**src/rtl/a_sqrtb_gen.sv**
```systemverilog
// Iterative y = a * floor(sqrt(b)): restoring square root, then shift-add multiply.
// mode_in=1 returns the root alone; busy/ovr report occupancy and dropped requests.
module a_sqrtb_gen #(
    parameter int W  = 8,
    parameter int YW = W + W / 2
) (
    input  logic          clk,
    input  logic          rst,
    input  logic [W-1:0]  a_in,
    input  logic [W-1:0]  b_in,
    input  logic          mode_in,
    input  logic          in_ready,
    output logic [YW-1:0] y_out,
    output logic          y_ready,
    output logic          busy,
    output logic          ovr
);

    localparam int H  = W / 2;
    localparam int RW = H + 2;
    localparam int CW = $clog2(H + 1);
    localparam logic [CW-1:0] CNT_LAST = CW'(H - 1);
    localparam logic [CW-1:0] CNT_WB   = CW'(H);

    typedef enum logic [1:0] {IDLE, SQRT, MUL, DONE} state_t;

    state_t         state, state_nx;
    logic [YW-1:0]  a_sh;
    logic [YW-1:0]  acc;
    logic [W-1:0]   b_sh;
    logic           mode_r;
    logic [H-1:0]   root;
    logic [RW-1:0]  rem;
    logic [CW-1:0]  cnt;

    logic [RW-1:0]  rem_sh;
    logic [RW-1:0]  trial;
    logic           take;

    // One restoring-root digit: bring down the next bit pair and try subtracting 4*root+1.
    always_comb begin
        rem_sh = {rem[H-1:0], b_sh[W-1:W-2]};
        trial  = {root, 2'b01};
        take   = (rem_sh >= trial);
    end

    always_ff @(posedge clk or negedge rst) begin
        if (!rst) state <= IDLE;
        else      state <= state_nx;
    end

    always_comb begin
        state_nx = state;
        case (state)
            IDLE: if (in_ready) state_nx = SQRT;
            SQRT: begin
                if (cnt == CNT_WB)                    state_nx = DONE;
                else if (cnt == CNT_LAST && !mode_r) state_nx = MUL;
            end
            MUL:  if (cnt == CNT_WB) state_nx = DONE;
            DONE: state_nx = IDLE;
            default: state_nx = IDLE;
        endcase
    end

    // cnt == CNT_WB is a writeback cycle: the iterations are complete and the result is registered.
    always_ff @(posedge clk or negedge rst) begin
        if (!rst) begin
            a_sh    <= '0;
            acc     <= '0;
            b_sh    <= '0;
            mode_r  <= 1'b0;
            root    <= '0;
            rem     <= '0;
            cnt     <= '0;
            y_out   <= '0;
            y_ready <= 1'b0;
            busy    <= 1'b0;
            ovr     <= 1'b0;
        end else begin
            y_ready <= 1'b0;
            ovr     <= in_ready && (state != IDLE);
            case (state)
                IDLE: begin
                    if (in_ready) begin
                        a_sh   <= YW'(a_in);
                        b_sh   <= b_in;
                        mode_r <= mode_in;
                        root   <= '0;
                        rem    <= '0;
                        acc    <= '0;
                        cnt    <= '0;
                        busy   <= 1'b1;
                    end
                end
                SQRT: begin
                    if (cnt == CNT_WB) begin
                        y_out   <= YW'(root);
                        y_ready <= 1'b1;
                        busy    <= 1'b0;
                    end else begin
                        b_sh <= b_sh << 2;
                        rem  <= take ? (rem_sh - trial) : rem_sh;
                        root <= {root[H-2:0], take};
                        if (cnt == CNT_LAST && !mode_r) cnt <= '0;
                        else                            cnt <= cnt + 1'b1;
                    end
                end
                MUL: begin
                    if (cnt == CNT_WB) begin
                        y_out   <= acc;
                        y_ready <= 1'b1;
                        busy    <= 1'b0;
                    end else begin
                        if (root[0]) acc <= acc + a_sh;
                        a_sh <= a_sh << 1;
                        root <= root >> 1;
                        cnt  <= cnt + 1'b1;
                    end
                end
                default: ;
            endcase
        end
    end

endmodule

```
**config.mk**
```make
export PLATFORM = ihp-sg13g2
export DESIGN_NAME = a_sqrtb_gen
export DESIGN_NICKNAME = d
export VERILOG_FILES = /design/src/rtl/a_sqrtb_gen.sv
export SDC_FILE = /design/constraint.sdc
export NUM_CORES = 1
export LEC_CHECK = 0
export ABC_AREA = 0
export ABC_CLOCK_PERIOD_IN_PS = 1710
export BUFFER_PORTS_ARGS = -buffer_cell sg13g2_buf_2
export CAP_MARGIN = 20
export CORE_UTILIZATION = 29
export CTS_CLUSTER_DIAMETER = 50
export DETAILED_ROUTE_END_ITERATION = 8
export PLACE_DENSITY_LB_ADDON = 0.1
export SLEW_MARGIN = 0
export SYNTH_ARGS = -nofsm -noshare
export SYNTH_HDL_FRONTEND = slang
export SYNTH_SLANG_ARGS = --single-unit
```
**constraint.sdc**
```tcl
create_clock -name clk -period 1.71 [get_ports clk]
set_clock_uncertainty 0.1 [all_clocks]
set_input_delay 0.0855 -clock clk [delete_from_list [all_inputs] [get_ports clk]]
set_output_delay 0.0855 -clock clk [all_outputs]
set_load 0.01 [all_outputs]
```
==> flow_summary.ini, run 1 <==
[power_and_ir_drop]
p_leak_nw = 806
power.density_nw_per_um2 = 806
report.power.total_mw = 6.44
peakVddDrop_uv = 6060

[yosys]
yosysSeqAreaShare_pct = 49.1
syn_inst = 402
yosysUniqueCellTypes = 28
synth_ff_type = dfrbpq_1
syn_nets = 422
avgSynthCellArea_um2 = 15.2
ys_warn_count = 1
netlist_area_um2 = 6090
synth-seq-cells = 61

[job]
cap_violations = 0

[cells_and_area]
nets = 543
areaGrowthSynthToFinish_pct = 31.1
n_antenna_cell = 0
n_fill_cell = 1317
final_util_pct = 39.5
drive_above_1_share_pct = 14.4

[clock_network]
path_clk_slew_ns = 0.03
htree_levels = 4
root_buffer = buf_8
clk_latency_ns = 0.30
clock-sinks = 61
cts_tree = done
cts_buffer_depth = 2
numCtsBuffers = 17

[placement]
port_buffers = 34
routabilityCongestion = 0.469
dpl.hpwl_um = 9650

[floorplan]
ioPinCount = 35
dieWidth_um = 180
tapCellCount = 0
dieArea_um2 = 32400
initial_core_util_pct = 30.1
die_h_um = 180
rows = 37
design.core.area_um2 = 20200

[worst_hold_path]
min_from = b_sh[4]
hold_path.class = reg2reg
hold_path_end = b_sh[4]
whs_path_depth = 2

[setup_path]
cp_cell_sequence = buf_2 > nand3_1 > nor2b_1 > o21ai_1 > buf_2 > nand4_1 > nand4_1 > nand3_1 > buf_4 > a221oi_1 > nor4_2 > xor2_1 > a21oi_2 > o21ai_1
slowest_stage = dfrbpq_2
critPathKind = reg2reg
crit-reg2reg-launch = a_sh[2]
cp_max_fo = 5
crit_required_ns = 1.78
start_kind = register
cp_slowest_stage_delay_ns = 0.18
cp_data_arrival_time_ns = 1.89
reg2reg_depth = 14
cp-end-kind = register
rr_endpoint = acc[11]
reg2reg_slack_ns = -0.11

[status]
violations = fanout limit, setup timing
status = finished, violations left

[timing]
drv_fanout = 1
drv_slew = 0
setup_viol = 3
setup_ws_ns = -0.113
finalCritPeriodShare_pct = 107
rsz0062_at_grt = true
hold_viol = 0
fmax_mhz = 549
tightest_slew_ns = 0.314
whs_ns = 0.185
fin_crit_ns = 1.82
slew_headroom_pct = 87.5

[route]
routedWlPerCell_um = 24.2
dr.pass1.iters = 4
viasPerCell = 5.86
drc = 0
via_count = 3139
drtIter0Drc = 126
drtAntennaViolNets = 0
wl_um = 13000

[global_route]
grt_pass1_wl_um = 21200
grt_pass1_vias = 3317
grtUsageTotal_pct = 5.81
grt_max_degree = 17
antenna_found_initial = 0
overflow = 0
how the worst max path moves through the flow:
| stage | from | to | slack [ns] | cells past startpoint |
|---|---|---|---|---|
| 2_1_floorplan | a_sh[0] | acc[11] | 0.001 | 11 |
| 3_3_place_gp | a_sh[0] | acc[11] | -0.08 | 11 |
| 3_5_place_dp | a_sh[0] | acc[11] | -0.15 | 11 |
| 4_1_cts | a_sh[2] | acc[11] | -0.06 | 14 |
| 5_1_grt | acc[0] | acc[11] | -0.26 | 13 |
| 6_report | a_sh[2] | acc[11] | -0.11 | 14 |
report_power, final:
part / total (mW) / switching [mW] / internal [mW]
logic: 1.63 / 0.947 / 0.686
clock network: 2.05 / 0.573 / 1.48
registers: 2.75 / 0.218 / 2.53
cells in the mapped netlist, types with 2 or more instances:
cell	count	area share (%)
and2_1	27	4.0
or3_1	6	1.3
nand4_1	5	0.89
inv_1	25	2.2
nand2b_1	10	1.5
a21oi_1	30	4.5
xnor2_1	9	2.1
dfrbpq_1	61	49
nand3_1	14	2.1
xor2_1	6	1.4
a22oi_1	13	2.3
a221oi_1	5	1.2
a21o_1	11	2.3
o21ai_1	60	8.9
buf_1	18	2.1
nor2b_1	6	0.89
nand2_1	45	5.4
nor3_1	9	1.3
mux2_1	2	0.60
and3_1	2	0.42
nor2_1	29	3.5
or2_1	3	0.45
per-stage QoR:
stage	setup slack [ns]	TNS [ns]	instance area [um^2]	cells
floorplan	0.00132	0	6100	402
global placement	-0.0792	-0.115	6730	478
detailed placement	-0.148	-0.315	6730	478
CTS	-0.0555	-0.0555	7950	533
global route	-0.264	-0.738	7980	536
finish	-0.113	-0.169	7980	536
what timing repair did:
item | CTS | global route
gates resized for setup | 5 | 5
hold buffers | 19 | 0
pin swaps | 9 | 13
hold endpoints to repair | 25 | 0
setup buffers | 4 | 3
setup endpoints to repair | 3 | 7
flip-flops by register name, summed over array words and instances (netlist names), 2 cells and up:
signal	cells
acc	12
a_sh	12
rem	4
state	2
cnt	3
y_out	12
b_sh	8
root	4
worst max-delay path, delay by kind of cell, from the launching register on:
kind	cells	cell delay, ns
compound gates	4	0.31
xor+xnor	1	0.18
buf+inv	3	0.31
simple gates	6	0.63
flops	1	0.18
layout by cell type, fill, tap and decap left out, types with 9 or more instances in the layout:
cell type | netlist | final
xnor2_1 | 9 | 9
dfrbpq_1 | 61 | 55
o21ai_1 | 60 | 60
a22oi_1 | 13 | 13
nand3_1 | 14 | 14
nor3_1 | 9 | 9
nand2b_1 | 10 | 10
nor2_1 | 29 | 29
a21o_1 | 11 | 11
buf_2 | 0 | 43
dlygate4sd3_1 | 0 | 19
and2_1 | 27 | 26
nand2_1 | 45 | 45
buf_1 | 18 | 68
a21oi_1 | 30 | 26
buf_16 | 0 | 16
inv_1 | 25 | 28
layer usage:
metal / GRT usage [%] / routed length (um) / vias up
Metal3: 9.44 / 5830 / 45
Metal1: - / - / 1684
Metal5: 0 / 0 / -
Metal4: 0 / 225 / 0
Metal2: 14.3 / 6930 / 1410
kinds of logic (layout without fill, tap and decap cells):
family	count (synthesis)	count (layout)	share of synthesized area, %
simple gates	160	160	22.7
compound gates	120	120	19.4
flops	61	61	49.1
buf+inv	44	178	4.62
xor+xnor	15	15	3.57
mux	2	2	0.596
area by class of cell:
class | count | area, um^2 | area share, %
Sequential cell | 61 | 3000 | 37.6
Inverter | 25 | 136 | 1.70
Timing Repair Buffer | 121 | 1150 | 14.4
Multi-Input combinational cell | 297 | 2840 | 35.6
Clock inverter | 3 | 16.3 | 0.205
Clock buffer | 29 | 836 | 10.5
Power figures use the tool's default switching activity.
==> run 2, diff against run 1 <==
- TNS_END_PERCENT: default -> 5
==> run 2 against run 1 <==
Net effect: the run still ends with fanout limit, setup timing unresolved; cell count decreased by 0.37%; global-route usage about the same; flip-flop and latch count did not move; sequential share of layout area grew 0.071 points; clock power is essentially flat; power decreased by 0.15%; register-to-register slack about the same; routed wire length about the same; clock-buffer cell count unchanged; core utilization decreased by 0.099 points; cell area fell by 0.25%.
==> flow_summary.ini, run 2 (synthesized netlist as in run 1, its figures left out) <==
[global_route]
antenna_found_initial = 0
grt_max_degree = 17
overflow = 0
grt_pass1_vias = 3314
grt_pass1_wl_um = 21200
grtUsageTotal_pct = 5.81

[placement]
dpl.hpwl_um = 9650
port_buffers = 34
routabilityCongestion = 0.469
place_ws_ns = -0.148

[clock_network]
cts_buffer_depth = 2
clk_latency_ns = 0.30
clock-sinks = 61
cts_tree = done
htree_levels = 4
numCtsBuffers = 17
path_clk_slew_ns = 0.03
root_buffer = buf_8

[route]
drc = 0
via_count = 3122
drtAntennaViolNets = 0
drt-metal2-wl_um = 6990
wl_um = 13000
viasPerCell = 5.85
routedWlPerCell_um = 24.3
dr.pass1.iters = 4
dr_wl_metal4_um = 183
dr_wl_metal3_um = 5810
drtIter0Drc = 130

[timing]
setup_viol = 3
fmax_mhz = 551
setup_ws_ns = -0.106
fin_crit_ns = 1.82
tightest_slew_ns = 0.323
finalCritPeriodShare_pct = 106
hold_viol = 0
drv_fanout = 1
finalSetupTns_ns = -0.157
drv_slew = 0
slew_headroom_pct = 87.1
whs_ns = 0.185
rsz0062_at_grt = true

[cells_and_area]
seq_area_um2 = 3000
drive_above_1_share_pct = 13.9
areaGrowthSynthToFinish_pct = 30.7
layout.cells.most_common = buf_1
final_util_pct = 39.4
multi_input_area_um2 = 2840
final_cell_mix = buf_1 (67), o21ai_1 (60), dfrbpq_1 (56), nand2_1 (45), buf_2 (42)
n_antenna_cell = 0
n_fill_cell = 1316
largestRegisters = a_sh: 12 flops, acc: 12 flops, y_out: 12 flops
nets = 541

[setup_path]
cp-end-kind = register
critPathKind = reg2reg
slowest_stage = dfrbpq_2
cp_max_fo = 5
cp_data_arrival_time_ns = 1.89
start_kind = register
crit_required_ns = 1.78
cp_cell_sequence = a21o_1 > nand3_1 > o21ai_1 > buf_2 > nand4_1 > nand4_1 > nand3_1 > buf_4 > a221oi_1 > nor4_2 > xor2_1 > or3_1 > o21ai_1
cp_slowest_stage_delay_ns = 0.20

[floorplan]
tapCellCount = 0
dieArea_um2 = 32400
design.core.area_um2 = 20200
rows = 37
die_h_um = 180
ioPinCount = 35
dieWidth_um = 180
initial_core_util_pct = 30.1

[power_and_ir_drop]
power.density_nw_per_um2 = 807
peakVddDrop_uv = 6060
report.power.total_mw = 6.43
p_leak_nw = 807

[status]
status = finished, violations left
violations = fanout limit, setup timing

[job]
cap_violations = 0

[worst_hold_path]
hold_path.class = reg2reg
[run 2: changes by cell type in the layout (fill, tap and decap cells not counted)]
cell      previous run  this run
buf_2               43        42
dfrbpq_2             6         5
and2_1              26        27
and2_2               1         0
dfrbpq_1            55        56
buf_1               68        67
[run 2: metal layers]
| layer | track usage, % | up-vias | share of wire [%] |
|---|---|---|---|
| Metal1 | - | 1681 | - |
| Metal2 | 14.3 | 1405 | 54 |
| Metal3 | 9.44 | 36 | 45 |
| Metal4 | 0 | 0 | 1.4 |
| Metal5 | 0 | - | 0 |
[run 2: critical path, delay by kind of cell, from the launching register on]
kind | cells | cell delay [ns]
XOR/XNOR | 1 | 0.12
buffers and inverters | 2 | 0.22
flip-flops | 1 | 0.20
AO/OA/AOI/OAI | 4 | 0.41
AND/OR/NAND/NOR | 6 | 0.64
[run 2: layout make-up]
type / instances / share of cell area (%)
Clock buffer: 29 / 10.5
Inverter: 25 / 1.71
Timing Repair Buffer: 119 / 14.2
Sequential cell: 61 / 37.6
Clock inverter: 3 / 0.205
Multi-Input combinational cell: 297 / 35.7
[run 2: what timing repair did]
item                                    CTS  global route
pin swaps                                 7            11
endpoints found under the setup margin    3             7
gates resized for setup                   4             3
hold buffers                             19             0
hold endpoints to repair                 25             0
setup buffers                             3             2
[run 2: worst paths after layout]
path	cells past startpoint	start	slack, ns	to
setup / recovery	13	a_sh[0]	-0.11	acc[11]
max in group asynchronous	4	rst	0.64	y_out[4]
hold reg to reg	2	b_sh[4]	0.18	b_sh[4]
setup reg to reg	13	a_sh[0]	-0.11	acc[11]
hold / removal	2	b_sh[4]	0.18	b_sh[4]
min in group asynchronous	2	rst	0.31	acc[2]
[run 2: stage by stage]
step           cell area, um^2  instances
2_1_floorplan             6100        402
5_1_grt                   7960        534
3_3_place_gp              6730        478
6_report                  7960        534
3_5_place_dp              6730        478
4_1_cts                   7940        532
[run 2: power by group]
group | total, mW | switching [mW] | internal, mW
combinational | 1.63 | 0.943 | 0.682
clock | 2.06 | 0.573 | 1.48
sequential | 2.75 | 0.218 | 2.53
total | 6.43 | 1.73 | 4.69
==> run 3, diff against run 2 <==
- ABC_AREA: 0 -> 1
- MAX_ROUTING_LAYER: default -> Metal4
==> run 3 against run 2 <==
Net effect: the run ends with fanout limit unresolved; sequential share of layout area grew 3.1 points; synthesized cell count is the same; clock-buffer cell count is 12 lower; cell area shrank 8.0%; non-clock buffer count shrank 34; hold slack got worse by 0.00090 ns; routed wire length decreased by 15%; register-to-register slack gained 0.28 ns; via count decreased by 12%; combinational power is essentially flat; worst setup slack better by 0.28 ns; core utilization down 1.1 points; largest power group unchanged.
==> flow_summary.ini, run 3 <==
[floorplan]
tapCellCount = 0
dieArea_um2 = 31000
rows = 36
ioPinCount = 35
die_h_um = 176
dieWidth_um = 176
initial_core_util_pct = 30.2
design.core.area_um2 = 19100

[route]
drc = 0
dr_wl_metal3_um = 5310
drtIter0Drc = 83
via_count = 2758
dr.pass1.iters = 4
drtAntennaViolNets = 0
drt-metal2-wl_um = 5690
wl_um = 11000
viasPerCell = 5.54
routedWlPerCell_um = 22.2
dr_wl_metal4_um = 29

[clock_network]
cts_tree = done
clk_latency_ns = 0.30
htree_levels = 4
numCtsBuffers = 17
root_buffer = buf_8
path_clk_slew_ns = 0.03
cts_buffer_depth = 2
clock-sinks = 61
cts_setup_buffers = 0

[cells_and_area]
n_antenna_cell = 0
stdcell_area_um2 = 7330
multi_input_area_um2 = 2390
drive_above_1_share_pct = 14.3
seq_area_um2 = 2990
areaGrowthSynthToFinish_pct = 27.0
nets = 517
layout.cells.most_common = nand2_1
largestRegisters = a_sh: 12 flops, acc: 12 flops, y_out: 12 flops
n_fill_cell = 1237
final_cell_mix = nand2_1 (79), o21ai_1 (71), inv_1 (62), dfrbpq_1 (61), buf_2 (37)
final_util_pct = 38.3

[yosys]
yosysSeqAreaShare_pct = 51.8
syn_inst = 402
yosysUniqueCellTypes = 24
yosysTopAreaCellShare_pct = 51.8
ys_warn_count = 1
synth-seq-cells = 61
synth_ff_type = dfrbpq_1
netlist_area_um2 = 5770
ys_top_cells_by_count = nand2_1 (79), o21ai_1 (71), dfrbpq_1 (61)
avgSynthCellArea_um2 = 14.4
synth_top_cell_by_area = dfrbpq_1
yosys-top-cells-area = dfrbpq_1 (52%), o21ai_1 (11%), nand2_1 (9.9%)
syn_nets = 422
yosys.cell_count.top_type = nand2_1

[status]
status = finished, violations left
violations = fanout limit

[setup_path]
crit_required_ns = 1.79
critPathKind = reg2reg
crit-reg2reg-launch = a_sh[0]
cp_data_arrival_time_ns = 1.62
reg2reg_slack_ns = 0.17
start_kind = register
cp-end-kind = register
reg2reg_depth = 16
rr_endpoint = acc[11]
cp_max_fo = 4

[power_and_ir_drop]
combPwrFrac_pct = 25.2
sw_frac_of_total_pct = 27.1
peakVddDrop_uv = 9330
seqPwrFrac_pct = 44.7
report.power.total_mw = 6.46
power.density_nw_per_um2 = 882
p_switching_mw = 1.75
intPower_mw = 4.71
p_clk_share_pct = 30.0
p_leak_nw = 781

[global_route]
grt_pass1_vias = 3051
grt_max_degree = 17
overflow = 0
grtUsageTotal_pct = 7.27
grt_pass1_wl_um = 18200
antenna_found_initial = 0

[worst_hold_path]
min_from = b_sh[4]
hold_path.class = reg2reg
whs_path_depth = 2
hold_path_end = b_sh[4]

[timing]
slew_headroom_pct = 86.5
finalSetupTns_ns = 0
drv_slew = 0
fmax_mhz = 649
tightest_slew_ns = 0.340
rsz0062_at_grt = false
fin_crit_ns = 1.54
setup_viol = 0
setup_ws_ns = 0.169
hold_viol = 0
drv_fanout = 1
finalCritPeriodShare_pct = 90.1

[job]
cap_violations = 0

[placement]
dpl.hpwl_um = 8500
place_ws_ns = 0.167
port_buffers = 34
place_area_um2 = 6250
routabilityCongestion = 0.584
## run 3: layer usage
layer / GRT usage, % / part of all wire [%] / up-vias
Metal1: - / - / 1535
Metal2: 11.8 / 52 / 1211
Metal3: 9.35 / 48 / 12
Metal4: 0 / 0.26 / 0
Metal5: - / 0 / -
## run 3: layout make-up
class	count	area share [%]
sequential	61	40.8
timing repair buffer	85	11.7
clock buffer	17	10.2
inverter	60	4.53
clock inverter	3	0.223
multi-input combinational	272	32.6
## run 3: how the worst max path moves through the flow
| stage | start | slack (ns) | end | cells past startpoint |
|---|---|---|---|---|
| finish | a_sh[0] | 0.17 | acc[11] | 16 |
| global route | cnt[0] | 0.02 | acc[2] | 8 |
| global placement | a_sh[0] | 0.20 | acc[11] | 16 |
| detailed placement | a_sh[0] | 0.17 | acc[11] | 16 |
| floorplan | a_sh[0] | 0.34 | acc[10] | 16 |
| CTS | a_sh[0] | 0.15 | acc[11] | 16 |
## run 3: per-stage QoR
| step | cells | hold slack [ns] |
|---|---|---|
| 2_1_floorplan | 402 | 0.0756 |
| 3_3_place_gp | 459 | 0.156 |
| 3_5_place_dp | 459 | 0.157 |
| 4_1_cts | 498 | 0.187 |
| 5_1_grt | 498 | 0.158 |
| 6_report | 498 | 0.184 |
## run 3: timing repair
item	CTS	global route
resized for setup	0	0
hold buffers	19	0
hold endpoints to repair	20	0
## run 3: worst max-delay path, cell delays in order (launching register included)
cell and delay [ns]:
dfrbpq_1 0.20, nand2_2 0.08, o21ai_1 0.15, nand2_2 0.08, nand2_2 0.05, nand2_2 0.07
nand3_1 0.07, nand3_1 0.11, nand2_1 0.08, nand3_1 0.09, nand2_2 0.05, nand2_1 0.05
nand2_1 0.05, nand2_1 0.05, nand2_1 0.04, nand3_1 0.07, nand2_1 0.04
## run 3: kinds of logic (layout without fill, tap and decap cells)
kind of cell           Yosys count  after routing  share of synthesized area [%]
AO/OA/AOI/OAI                   97             97                           15.6
XOR/XNOR                         8              8                           2.01
buffers and inverters           69            165                           6.88
flip-flops                      61             61                           51.8
multiplexers                     1              1                          0.314
AND/OR/NAND/NOR                166            166                           23.5
## run 3: power by group through the flow
| stage | registers, mW | logic [mW] | clock network [mW] |
|---|---|---|---|
| floorplan | 2.88 | 1.12 | 0 |
| CTS | 2.90 | 1.66 | 1.98 |
| finish | 2.89 | 1.63 | 1.94 |
| detailed placement | 2.92 | 1.62 | 0 |
| global placement | 2.91 | 1.62 | 0 |
| global route | 2.94 | 1.90 | 2.06 |
